===== config.mk =====
export PLATFORM = asap7
export DESIGN_NAME = cam_match_array_flat
export DESIGN_NICKNAME = d
export VERILOG_FILES = /design/src/rtl/cam_match_array_if.sv /design/src/rtl/cam_match_array.sv /design/src/flat_wrapper.sv
export SDC_FILE = /design/constraint.sdc
export NUM_CORES = 1
export LEC_CHECK = 0
export BUFFER_PORTS_ARGS = -buffer_cell BUFx2_ASAP7_75t_R
export CAP_MARGIN = 20
export CORE_ASPECT_RATIO = 0.7
export CORE_MARGIN = 3
export CORE_UTILIZATION = 34
export CORNER = WC
export CTS_BUF_LIST = BUFx4_ASAP7_75t_R
export DETAILED_ROUTE_END_ITERATION = 10
export SLEW_MARGIN = 20
export SYNTH_ARGS = -nofsm -noshare
export SYNTH_HDL_FRONTEND = slang
export SYNTH_SLANG_ARGS = --single-unit

===== constraint.sdc =====
# times in ps, capacitances in fF
create_clock -name clk_i -period 1830 [get_ports clk_i]
set_input_delay 457.5 -clock clk_i [delete_from_list [all_inputs] [get_ports clk_i]]
set_output_delay 457.5 -clock clk_i [all_outputs]
set_load 1 [all_outputs]

===== src/rtl/cam_match_array_if.sv =====
// Host-side bundle for cam_match_array: write/invalidate/search controls and match/occupancy results.
// Optional CAM_MASK_EN adds search_mask_i (per-bit don't-care on the search compare).
interface cam_match_array_if #(
  parameter int DATA_WIDTH = 32
);
  logic                  write_i;
  logic [4:0]            write_index_i;
  logic [DATA_WIDTH-1:0] write_data_i;
  logic                  invalidate_i;
  logic                  search_i;
  logic [DATA_WIDTH-1:0] search_data_i;
`ifdef CAM_MASK_EN
  logic [DATA_WIDTH-1:0] search_mask_i;
`endif
  logic [31:0]           match_o;
  logic                  match_valid_o;
  logic [5:0]            count_o;
  logic                  full_o;

  // Handshake: there is no backpressure. Every cycle with search_i high is
  // accepted and yields exactly one match_valid_o pulse one edge later.
  // write_i / invalidate_i are likewise always accepted; write_i wins over
  // invalidate_i when both are high.
  modport master (
`ifdef CAM_MASK_EN
    output search_mask_i,
`endif
    output write_i, write_index_i, write_data_i, invalidate_i,
    output search_i, search_data_i,
    input  match_o, match_valid_o, count_o, full_o
  );

  modport slave (
`ifdef CAM_MASK_EN
    input  search_mask_i,
`endif
    input  write_i, write_index_i, write_data_i, invalidate_i,
    input  search_i, search_data_i,
    output match_o, match_valid_o, count_o, full_o
  );
endinterface


===== src/rtl/cam_match_array.sv =====
// 32-entry CAM storage with parallel compare, registered match vector and occupancy count.
// Define CAM_MASK_EN to enable the per-bit search mask (bits set in the mask are don't-care).
module cam_match_array #(
  parameter int DATA_WIDTH = 32
) (
  input logic               clk_i,
  input logic               rst_n_i,
  cam_match_array_if.slave  bus
);
  localparam int ENTRIES = 32;

  logic [DATA_WIDTH-1:0] data_q [ENTRIES];
  logic [ENTRIES-1:0]    valid_q, valid_d;
  logic [ENTRIES-1:0]    hit;
  logic [31:0]           match_q, match_d;
  logic                  match_valid_q, match_valid_d;
  logic [5:0]            count_q, count_d;
  logic                  full_q, full_d;
  logic [DATA_WIDTH-1:0] care_mask;

`ifdef CAM_MASK_EN
  assign care_mask = ~bus.search_mask_i;
`else
  assign care_mask = '1;
`endif

  // Compare uses the pre-edge contents, so a same-cycle write is not seen.
  always_comb begin
    hit = '0;
    for (int i = 0; i < ENTRIES; i++) begin
      hit[i] = valid_q[i] && (((data_q[i] ^ bus.search_data_i) & care_mask) == '0);
    end
  end

  always_comb begin
    valid_d       = valid_q;
    count_d       = count_q;
    match_d       = match_q;
    match_valid_d = bus.search_i;
    if (bus.write_i) begin
      valid_d[bus.write_index_i] = 1'b1;
      if (!valid_q[bus.write_index_i]) count_d = count_q + 6'd1;
    end else if (bus.invalidate_i) begin
      valid_d[bus.write_index_i] = 1'b0;
      if (valid_q[bus.write_index_i]) count_d = count_q - 6'd1;
    end
    if (bus.search_i) match_d = hit;
    full_d = (count_d == 6'd32);
  end

  always_ff @(posedge clk_i) begin
    if (!rst_n_i) begin
      valid_q       <= '0;
      match_q       <= '0;
      match_valid_q <= 1'b0;
      count_q       <= '0;
      full_q        <= 1'b0;
    end else begin
      valid_q       <= valid_d;
      match_q       <= match_d;
      match_valid_q <= match_valid_d;
      count_q       <= count_d;
      full_q        <= full_d;
    end
  end

  // Word storage carries no reset; the valid bits alone decide visibility.
  always_ff @(posedge clk_i) begin
    if (rst_n_i && bus.write_i) data_q[bus.write_index_i] <= bus.write_data_i;
  end

  assign bus.match_o       = match_q;
  assign bus.match_valid_o = match_valid_q;
  assign bus.count_o       = count_q;
  assign bus.full_o        = full_q;
endmodule

===== src/flat_wrapper.sv =====
// flat-port wrapper written by rule: the top's interface ports become plain ports
module cam_match_array_flat 
#(
  parameter int DATA_WIDTH = 32
)
  (clk_i, rst_n_i, bus_write_i, bus_write_index_i, bus_write_data_i, bus_invalidate_i, bus_search_i, bus_search_data_i, bus_match_o, bus_match_valid_o, bus_count_o, bus_full_o);
  cam_match_array_if #(.DATA_WIDTH(DATA_WIDTH)) bus_i ();
  input logic clk_i;
  input logic rst_n_i;
  input wire logic [$bits(bus_i.write_i)-1:0] bus_write_i;
  input wire logic [$bits(bus_i.write_index_i)-1:0] bus_write_index_i;
  input wire logic [$bits(bus_i.write_data_i)-1:0] bus_write_data_i;
  input wire logic [$bits(bus_i.invalidate_i)-1:0] bus_invalidate_i;
  input wire logic [$bits(bus_i.search_i)-1:0] bus_search_i;
  input wire logic [$bits(bus_i.search_data_i)-1:0] bus_search_data_i;
  output wire logic [$bits(bus_i.match_o)-1:0] bus_match_o;
  output wire logic [$bits(bus_i.match_valid_o)-1:0] bus_match_valid_o;
  output wire logic [$bits(bus_i.count_o)-1:0] bus_count_o;
  output wire logic [$bits(bus_i.full_o)-1:0] bus_full_o;
  assign bus_i.write_i = bus_write_i;
  assign bus_i.write_index_i = bus_write_index_i;
  assign bus_i.write_data_i = bus_write_data_i;
  assign bus_i.invalidate_i = bus_invalidate_i;
  assign bus_i.search_i = bus_search_i;
  assign bus_i.search_data_i = bus_search_data_i;
  assign bus_match_o = bus_i.match_o;
  assign bus_match_valid_o = bus_i.match_valid_o;
  assign bus_count_o = bus_i.count_o;
  assign bus_full_o = bus_i.full_o;
  cam_match_array #(.DATA_WIDTH(DATA_WIDTH)) u_core (.clk_i(clk_i), .rst_n_i(rst_n_i), .bus(bus_i));
endmodule

==> impl_metrics.tcl, run 1 <==
set metrics [dict create \
    status "complete, no violations" \
    min-delay-path-class "reg2reg" \
    setup.worst_path.start_class "input pin" \
    tightest_slew_ps 257 \
    m4_usage_pct 3.90 \
    rsz0062_at_grt "false" \
    clkTransAtPathRegs_ps 27 \
    relSlewSlack_pct 19.8 \
    ys_ff_latch 1096 \
    vias 57134 \
    use_m3_pct 17.9 \
    initial_core_util_pct 34.4 \
    clkSinkCount 1096 \
    drc 0 \
    arrival_ps 1142 \
    die_area_sq_mm 0.00286 \
    h-tree-depth 4 \
    pwr-share-seq_pct 51.2 \
    syn_inst 5620 \
    setup_tns_ps 0 \
    drt_iter0_drc 1504 \
    postCtsSetupBuffers 0 \
    syn_to_final_growth_pct 3.33 \
    post_cts_resized 0 \
    intPower_uw 1170 \
    routedWlPerCell_microns 4.24 \
    ys_top_cells_by_count "NOR2x1, AO21x1, DFFHQNx1" \
    grt_max_degree 66 \
    viasPerCell 9.40 \
    switching_share_pct 28.4 \
    wl_microns 25800 \
    finalCriticalPeriod_ps 965 \
    ys_async_sr_fraction_pct 0 \
    grt_usage_pct 10.3 \
    clockPowerShare_pct 25.2 \
    synth.most_common_cell "NOR2x1" \
    postRouteAntennaNets 0 \
    first_pass_iters 8 \
    seq_area_frac_synth_pct 41.9 \
    comb_power_share_pct 23.5 \
    grt_first_pass_wirelength_microns 34100 \
    critPathKind "in2reg" \
    end_kind "register" \
    maxSlewViolCount 0 \
    tritoncts "built" \
    ios 114 \
    p_sw_uw 469 \
    max_cap_violations 0 \
    coreArea_sq_mm 0.00222 \
    p_leak_uw 8.21 \
    max_freq_ghz 1.04 \
    clock_path_buffers 4 \
    buffer_ports.inserted 113 \
    ir_drop_uv 527 \
    synth_fp_nets 5694 \
    powerDensity_mw_per_mm2 2090 \
    cts-buffers-inserted 189 \
    fp.dieW_microns 62.6 \
    gp_congestion 0.601 \
    finClkSkew_ps 19.0 \
    synth_cell_types 36 \
    diodes 0 \
    cp.required_ps 2007 \
    path_max_fanout 28 \
    synth_top_area_share_pct 41.9 \
    die_y_microns 45.6 \
    synth_largest_area_cell "DFFHQNx1" \
    placedCellCount 5754 \
    synthesis.area_sq_um 763 \
    dpl.hpwl_microns 15400 \
    synth_area_leaders "DFFHQNx1, NOR2x1, AO21x1" \
    holdWs_ps 97.5 \
    clk_latency_ps 216 \
    layout.nets 5604 \
    m2_usage_pct 26.4 \
    placed_area_sq_um 755 \
    grt.busiest_layer "M2" \
    ys_warn_count 1 \
    fin_cells 6076 \
    row_count 145 \
    grt_pass1_vias 44984 \
    final_area_sq_um 788 \
    hold_viol_final 0 \
    power_uw 1650 \
    synthFlopType "DFFHQNx1" \
    root_buffer "BUFx4" \
    final.period_utilization_pct 52.7 \
    setup_viol 0 \
    drive_above_1_share_pct 19.8 \
    syn_avg_cell_area_sq_um 0.136 \
    cts_hold_buf 0 \
    grt-ovfl-total 0 \
]
==> cells in the final DEF, fill, tap and decap left out, types with 2 or more instances in the layout <==
cell type / instances
AND4x1: 6
DFFHQNx1: 1096
AND3x1: 33
NOR2x1: 1225
BUFx12f: 3
OA211x2: 34
AO21x1: 1193
BUFx4: 269
INVx3: 2
AO32x1: 15
OR2x2: 32
OR5x1: 93
AO22x1: 113
BUFx10: 9
NAND2x1: 21
AO222x2: 7
OR4x1: 163
BUFx5: 23
XOR2x2: 20
BUFx3: 61
AO221x1: 151
OR3x1: 11
BUFx2: 150
AND5x1: 3
INVx2: 34
AND2x2: 61
OAI22x1: 197
BUFx12: 2
INVx1: 184
XNOR2x2: 362
BUFx6f: 12
OA222x2: 10
OA21x2: 17
AOI21x1: 15
OA22x2: 6
==> worst max-delay path, stage by stage <==
cell and delay [ps]:
BUFx3 93, BUFx3 127, XNOR2x2 84, AO221x1 46, OR5x1 89, OR5x1 78
OR5x1 73, OA21x2 31, NOR2x1 15
==> through the flow <==
stage	utilization (%)	setup WS, ps
after floorplan	-	916
after global placement	34.1	643
after detailed placement	34.1	642
after CTS	35.4	870
after global routing	35.6	892
final	35.6	865
==> cell families after synthesis <==
family / after synthesis / synth area share, %
buffers and inverters: 730 / 6.39
DFF: 1096 / 41.9
and+or+nand+nor: 1650 / 19.6
AOI/OAI and AO/OA: 1761 / 24.0
xor gates and xnor gates: 383 / 8.05
==> state kept, by name, summed over array words and instances, names as in the netlist <==
register and flops:
u_core.bus.count_o 6, u_core.bus.full_o 1, u_core.bus.match_o 32, u_core.bus.match_valid_o 1
u_core.data_q 1024, u_core.valid_q 32
==> worst paths after layout <==
kind                                       startpoint                             endpoint  slack, ps  cells after the start
setup / recovery                bus_search_data_i[30]  u_core.bus.match_o[10]$_SDFFE_PN0P_        865                      9
hold / removal    u_core.bus.match_o[26]$_SDFFE_PN0P_  u_core.bus.match_o[26]$_SDFFE_PN0P_         98                      2
setup reg to reg       u_core.data_q[27][5]$_DFFE_PP_  u_core.bus.match_o[27]$_SDFFE_PN0P_       1248                      8
hold reg to reg   u_core.bus.match_o[26]$_SDFFE_PN0P_  u_core.bus.match_o[26]$_SDFFE_PN0P_         98                      2
==> layout make-up <==
| class | count | area (sq um) |
|---|---|---|
| Inverter | 188 | 8.31 |
| Fill cell | 9939 | 1430 |
| Sequential cell | 1096 | 320 |
| Tap cell | 437 | 12.7 |
| Multi-Input combinational cell | 3794 | 395 |
| Clock buffer | 268 | 27.4 |
| Clock inverter | 32 | 1.87 |
| Timing Repair Buffer | 261 | 23.9 |
==> layer usage <==
metal | part of all wire (%) | routed length [microns]
M4 | 16 | 4060
M6 | 0.019 | 5
M3 | 42 | 10800
M5 | 3.1 | 804
M2 | 39 | 10100
M7 | 0.023 | 6
==> power by group through the flow <==
stage	clock network (uW)	registers [uW]	logic, uW
final	417	846	389
after detailed placement	0	862	382
after CTS	413	844	384
after floorplan	0	848	338
after global placement	0	862	380
after global routing	436	852	404
(Power assumes the default switching activity.)
==> run 2: changes to the inputs <==
clock period = 775 ps   (was 1830 ps; I/O delays follow)
==> impl_metrics.tcl, run 2 (synthesized netlist as in run 1, its figures left out) <==
set metrics [dict create \
    powerDensity_mw_per_mm2 4860 \
    drive_above_1_share_pct 22.1 \
    row_count 145 \
    max_flop_register "u_core.data_q" \
    fp.dieW_microns 62.6 \
    finalCriticalPeriod_ps 603 \
    relSlewSlack_pct 24.1 \
    cp.required_ps 581 \
    fillers 9958 \
    drt_iter0_drc 1617 \
    critPathKind "reg2out" \
    coreArea_sq_mm 0.00222 \
    cts_hold_buf 0 \
    postRouteAntennaNets 0 \
    ff_latch_area_sq_um 320 \
    h-tree-depth 4 \
    wl_m2_microns 10200 \
    viasPerCell 9.34 \
    comb_power_share_pct 23.9 \
    grt_usage_pct 10.8 \
    path_max_fanout 5 \
    drc 0 \
    clockPowerShare_pct 25.0 \
    syn_to_final_growth_pct 5.75 \
    setup.worst_path.start_class "register" \
    die_y_microns 45.6 \
    cts-buffers-inserted 189 \
    arrival_ps 410 \
    slowest_delay_ps 106 \
    tightest_slew_ps 243 \
    multi_input_area_sq_um 395 \
    placedCellCount 5930 \
    setup_viol 0 \
    p_sw_uw 1130 \
    path_cells "INVx1, BUFx2" \
    final_cell_mix "NOR2x1, AO21x1, DFFHQNx1" \
    ir_drop_uv 1310 \
    min-delay-path-class "in2reg" \
    fin_cells 6241 \
    postCtsSetupBuffers 0 \
    post_cts_resized 0 \
    routedWlPerCell_microns 4.34 \
    wl_m3_microns 11500 \
    grt_max_degree 66 \
    final.period_utilization_pct 77.8 \
    pwr-share-seq_pct 51.1 \
    p_leak_uw 8.65 \
    switching_share_pct 28.9 \
    grt_first_pass_wirelength_microns 35700 \
    end_kind "output pin" \
    intPower_uw 2780 \
    clk_latency_ps 218 \
    buffer_ports.inserted 113 \
    cpMaxStageDelayCell "DFFHQNx1" \
    setup_tns_ps 0 \
    initial_core_util_pct 34.4 \
    cp_num_buf_inv 2 \
    maxSlewViolCount 0 \
    final_common_cell "NOR2x1" \
    rsz0062_at_grt "false" \
    ios 114 \
    die_area_sq_mm 0.00286 \
    grt_pass1_vias 46609 \
    first_pass_iters 5 \
    wl_microns 27100 \
    clkTransAtPathRegs_ps 31 \
    diodes 0 \
    hold_viol_final 0 \
    gp_congestion 0.621 \
    largest_reg_flops 1024 \
    clock_path_buffers 4 \
    max_freq_ghz 1.66 \
    critPathTopFamily "flip-flops" \
    vias 58294 \
    finClkSkew_ps 19.5 \
    dpl.hpwl_microns 17900 \
    max_cap_violations 0 \
    root_buffer "BUFx4" \
    clkSinkCount 1096 \
    m4WireLength_microns 4450 \
    layout.nets 5771 \
    grt-ovfl-total 0 \
    tritoncts "built" \
    status "complete, no violations" \
]
run 2: changes by cell type in the layout (fill, tap and decap cells not counted):
cell	delta
BUFx6f	+75
BUFx2	+31
INVx4	+1
INVx3	+3
BUFx5	+24
BUFx10	+2
BUFx4	-3
BUFx12f	-3
BUFx12	-2
BUFx3	+40
INVx2	-3
run 2: per-layer routing:
metal / track usage [%] / vias to the layer above
M1: - / 19556
M2: 26.6 / 32786
M3: 19.1 / 5347
M4: 4.98 / 587
M5: 2.32 / 16
M6: 0 / 2
M7: 0 / -
run 2: area by class of cell:
type,count,area share [%]
clock buffers,265,3.35
clock inverters,33,0.248
inverters,188,1.03
multi-input cells,3794,48.9
flip-flops and latches,1096,39.6
well taps,437,1.58
repair buffers,428,5.27
run 2: final timing paths:
kind	from	cells past startpoint	end	slack, ps
setup reg to reg	u_core.data_q[16][24]$_DFFE_PP_	8	u_core.bus.match_o[16]$_SDFFE_PN0P_	173
hold reg to reg	u_core.bus.match_o[4]$_SDFFE_PN0P_	2	u_core.bus.match_o[4]$_SDFFE_PN0P_	102
setup / recovery	u_core.bus.count_o[0]$_SDFF_PN0_	2	bus_count_o[0]	172
hold / removal	bus_write_data_i[0]	2	u_core.data_q[4][0]$_DFFE_PP_	29
run 2: per-stage QoR:
step | hold WS [ps] | cell area (sq um) | util (%) | total power (uW) | worst slack [ps]
global route | 7.81 | 807 | 36.4 | 4010 | 141
floorplan | 93.7 | 763 | - | 2790 | 125
CTS | 33.6 | 805 | 36.3 | 3890 | 155
finish | 29.0 | 807 | 36.4 | 3920 | 172
detailed placement | 100 | 776 | 35.0 | 2960 | 54.7
global placement | 99.7 | 775 | 35.0 | 2950 | 48.5
run 2: power by group through the flow:
stage               clock, uW  combinational [uW]  sequential [uW]
floorplan                   0                 792             2000
global placement            0                 912             2040
detailed placement          0                 916             2040
CTS                       972                 922             2000
global route             1030                 969             2020
finish                    979                 937             2000
==> run 3: changes to the inputs <==
clock period = 600 ps   (was 775 ps; I/O delays follow)
==> impl_metrics.tcl, run 3 (synthesized netlist as in run 1, its figures left out) <==
set metrics [dict create \
    fp.dieW_microns 62.6 \
    p_leak_uw 9.13 \
    max_flop_register "u_core.data_q" \
    diodes 0 \
    max_cap_violations 0 \
    ir_drop_uv 1950 \
    switching_share_pct 29.0 \
    cts-buffers-inserted 186 \
    arrival_ps 743 \
    pwr-share-seq_pct 50.7 \
    die_y_microns 45.6 \
    buffer_ports.inserted 113 \
    clkSinkCount 1096 \
    final_cell_mix "NOR2x1, AO21x1, DFFHQNx1" \
    m4_usage_pct 5.32 \
    grt_usage_pct 11.2 \
    finalCriticalPeriod_ps 559 \
    row_count 145 \
    hold_viol_final 0 \
    first_pass_iters 5 \
    syn_to_final_growth_pct 8.88 \
    grt-ovfl-total 0 \
    gp_congestion 0.636 \
    setup_viol 0 \
    min_from "bus_write_data_i[9]" \
    final.period_utilization_pct 93.2 \
    wl_microns 28000 \
    m2_usage_pct 27.3 \
    largest_reg_flops 1024 \
    ios 114 \
    viasPerCell 9.20 \
    max_freq_ghz 1.79 \
    rsz0062_at_grt "false" \
    drive_above_1_share_pct 25.6 \
    die_area_sq_mm 0.00286 \
    initial_core_util_pct 34.4 \
    drc 0 \
    clk_latency_ps 219 \
    comb_power_share_pct 24.3 \
    root_buffer "BUFx4" \
    status "complete, no violations" \
    end_kind "register" \
    final_common_cell "NOR2x1" \
    cp.required_ps 783 \
    finClkSkew_ps 17.9 \
    path_max_fanout 3 \
    cts_hold_buf 4 \
    powerDensity_mw_per_mm2 6140 \
    setup.worst_path.start_class "register" \
    use_m3_pct 20.0 \
    min-delay-path-class "in2reg" \
    postCtsSetupBuffers 0 \
    vias 59921 \
    tritoncts "built" \
    routedWlPerCell_microns 4.31 \
    clkTransAtPathRegs_ps 28 \
    layout.nets 6033 \
    critPathKind "reg2reg" \
    dpl.hpwl_microns 19100 \
    p_sw_uw 1480 \
    grt_first_pass_wirelength_microns 37000 \
    clockPowerShare_pct 25.0 \
    maxSlewViolCount 0 \
    clock_path_buffers 4 \
    drt_iter0_drc 1678 \
    coreArea_sq_mm 0.00222 \
    post_cts_resized 0 \
    relSlewSlack_pct 18.9 \
    grt_pass1_vias 48107 \
    tightest_slew_ps 259 \
    intPower_uw 3610 \
    fillers 10231 \
    postRouteAntennaNets 0 \
    grt_max_degree 43 \
    setup_tns_ps 0 \
    holdWs_ps 25.6 \
    reg2reg_from "u_core.data_q[16][5]$_DFFE_PP_" \
    grt.busiest_layer "M2" \
    cp-startpoint "u_core.data_q[16][5]$_DFFE_PP_" \
    h-tree-depth 4 \
]
run 3: power groups by stage:
stage | clock network, uW | logic, uW | registers, uW
after global routing | 1330 | 1280 | 2600
after global placement | 0 | 1210 | 2630
after CTS | 1260 | 1220 | 2580
after floorplan | 0 | 1020 | 2580
after detailed placement | 0 | 1210 | 2630
final | 1280 | 1240 | 2590
run 3: final timing paths:
kind	end	slack [ps]	depth (start not counted)
setup / recovery	u_core.bus.match_o[16]$_SDFFE_PN0P_	41	7
setup reg to reg	u_core.bus.match_o[16]$_SDFFE_PN0P_	41	7
hold / removal	u_core.data_q[18][9]$_DFFE_PP_	26	2
hold reg to reg	u_core.bus.match_o[4]$_SDFFE_PN0P_	103	2
run 3: stage by stage:
step                      util (%)  std cells  setup WS [ps]  area [sq um]  total power (uW)
after floorplan                  -       5620           5.00           763              3600
after global placement        36.1       6200          -74.3           801              3840
after detailed placement      36.2       6202          -74.6           801              3850
after CTS                     37.5       6508           30.1           831              5060
after global routing          37.5       6510           14.2           831              5220
final                         37.5       6510           40.8           831              5100
run 3: critical path: stages (launching register included):
cell	delay (ps)
DFFHQNx1	108
AO22x1	55
OR4x1	61
OR4x1	54
OR5x1	79
OR5x1	76
OR5x1	77
AOI21x1	20
run 3: cell type report:
| class | instances | area, sq um | area share [%] |
|---|---|---|---|
| flip-flops and latches | 1096 | 320 | 38.5 |
| well taps | 437 | 12.7 | 1.53 |
| clock buffers | 267 | 27.3 | 3.28 |
| inverters | 188 | 8.33 | 1.00 |
| clock inverters | 35 | 2.08 | 0.251 |
| repair buffers | 693 | 66.1 | 7.96 |
| multi-input cells | 3794 | 395 | 47.5 |
run 3: metal layers:
metal	vias to the layer above	wire length, microns
M1	20086	-
M2	33508	10500
M3	5640	11900
M4	669	4740
M5	18	878
M6	0	12
M7	-	0
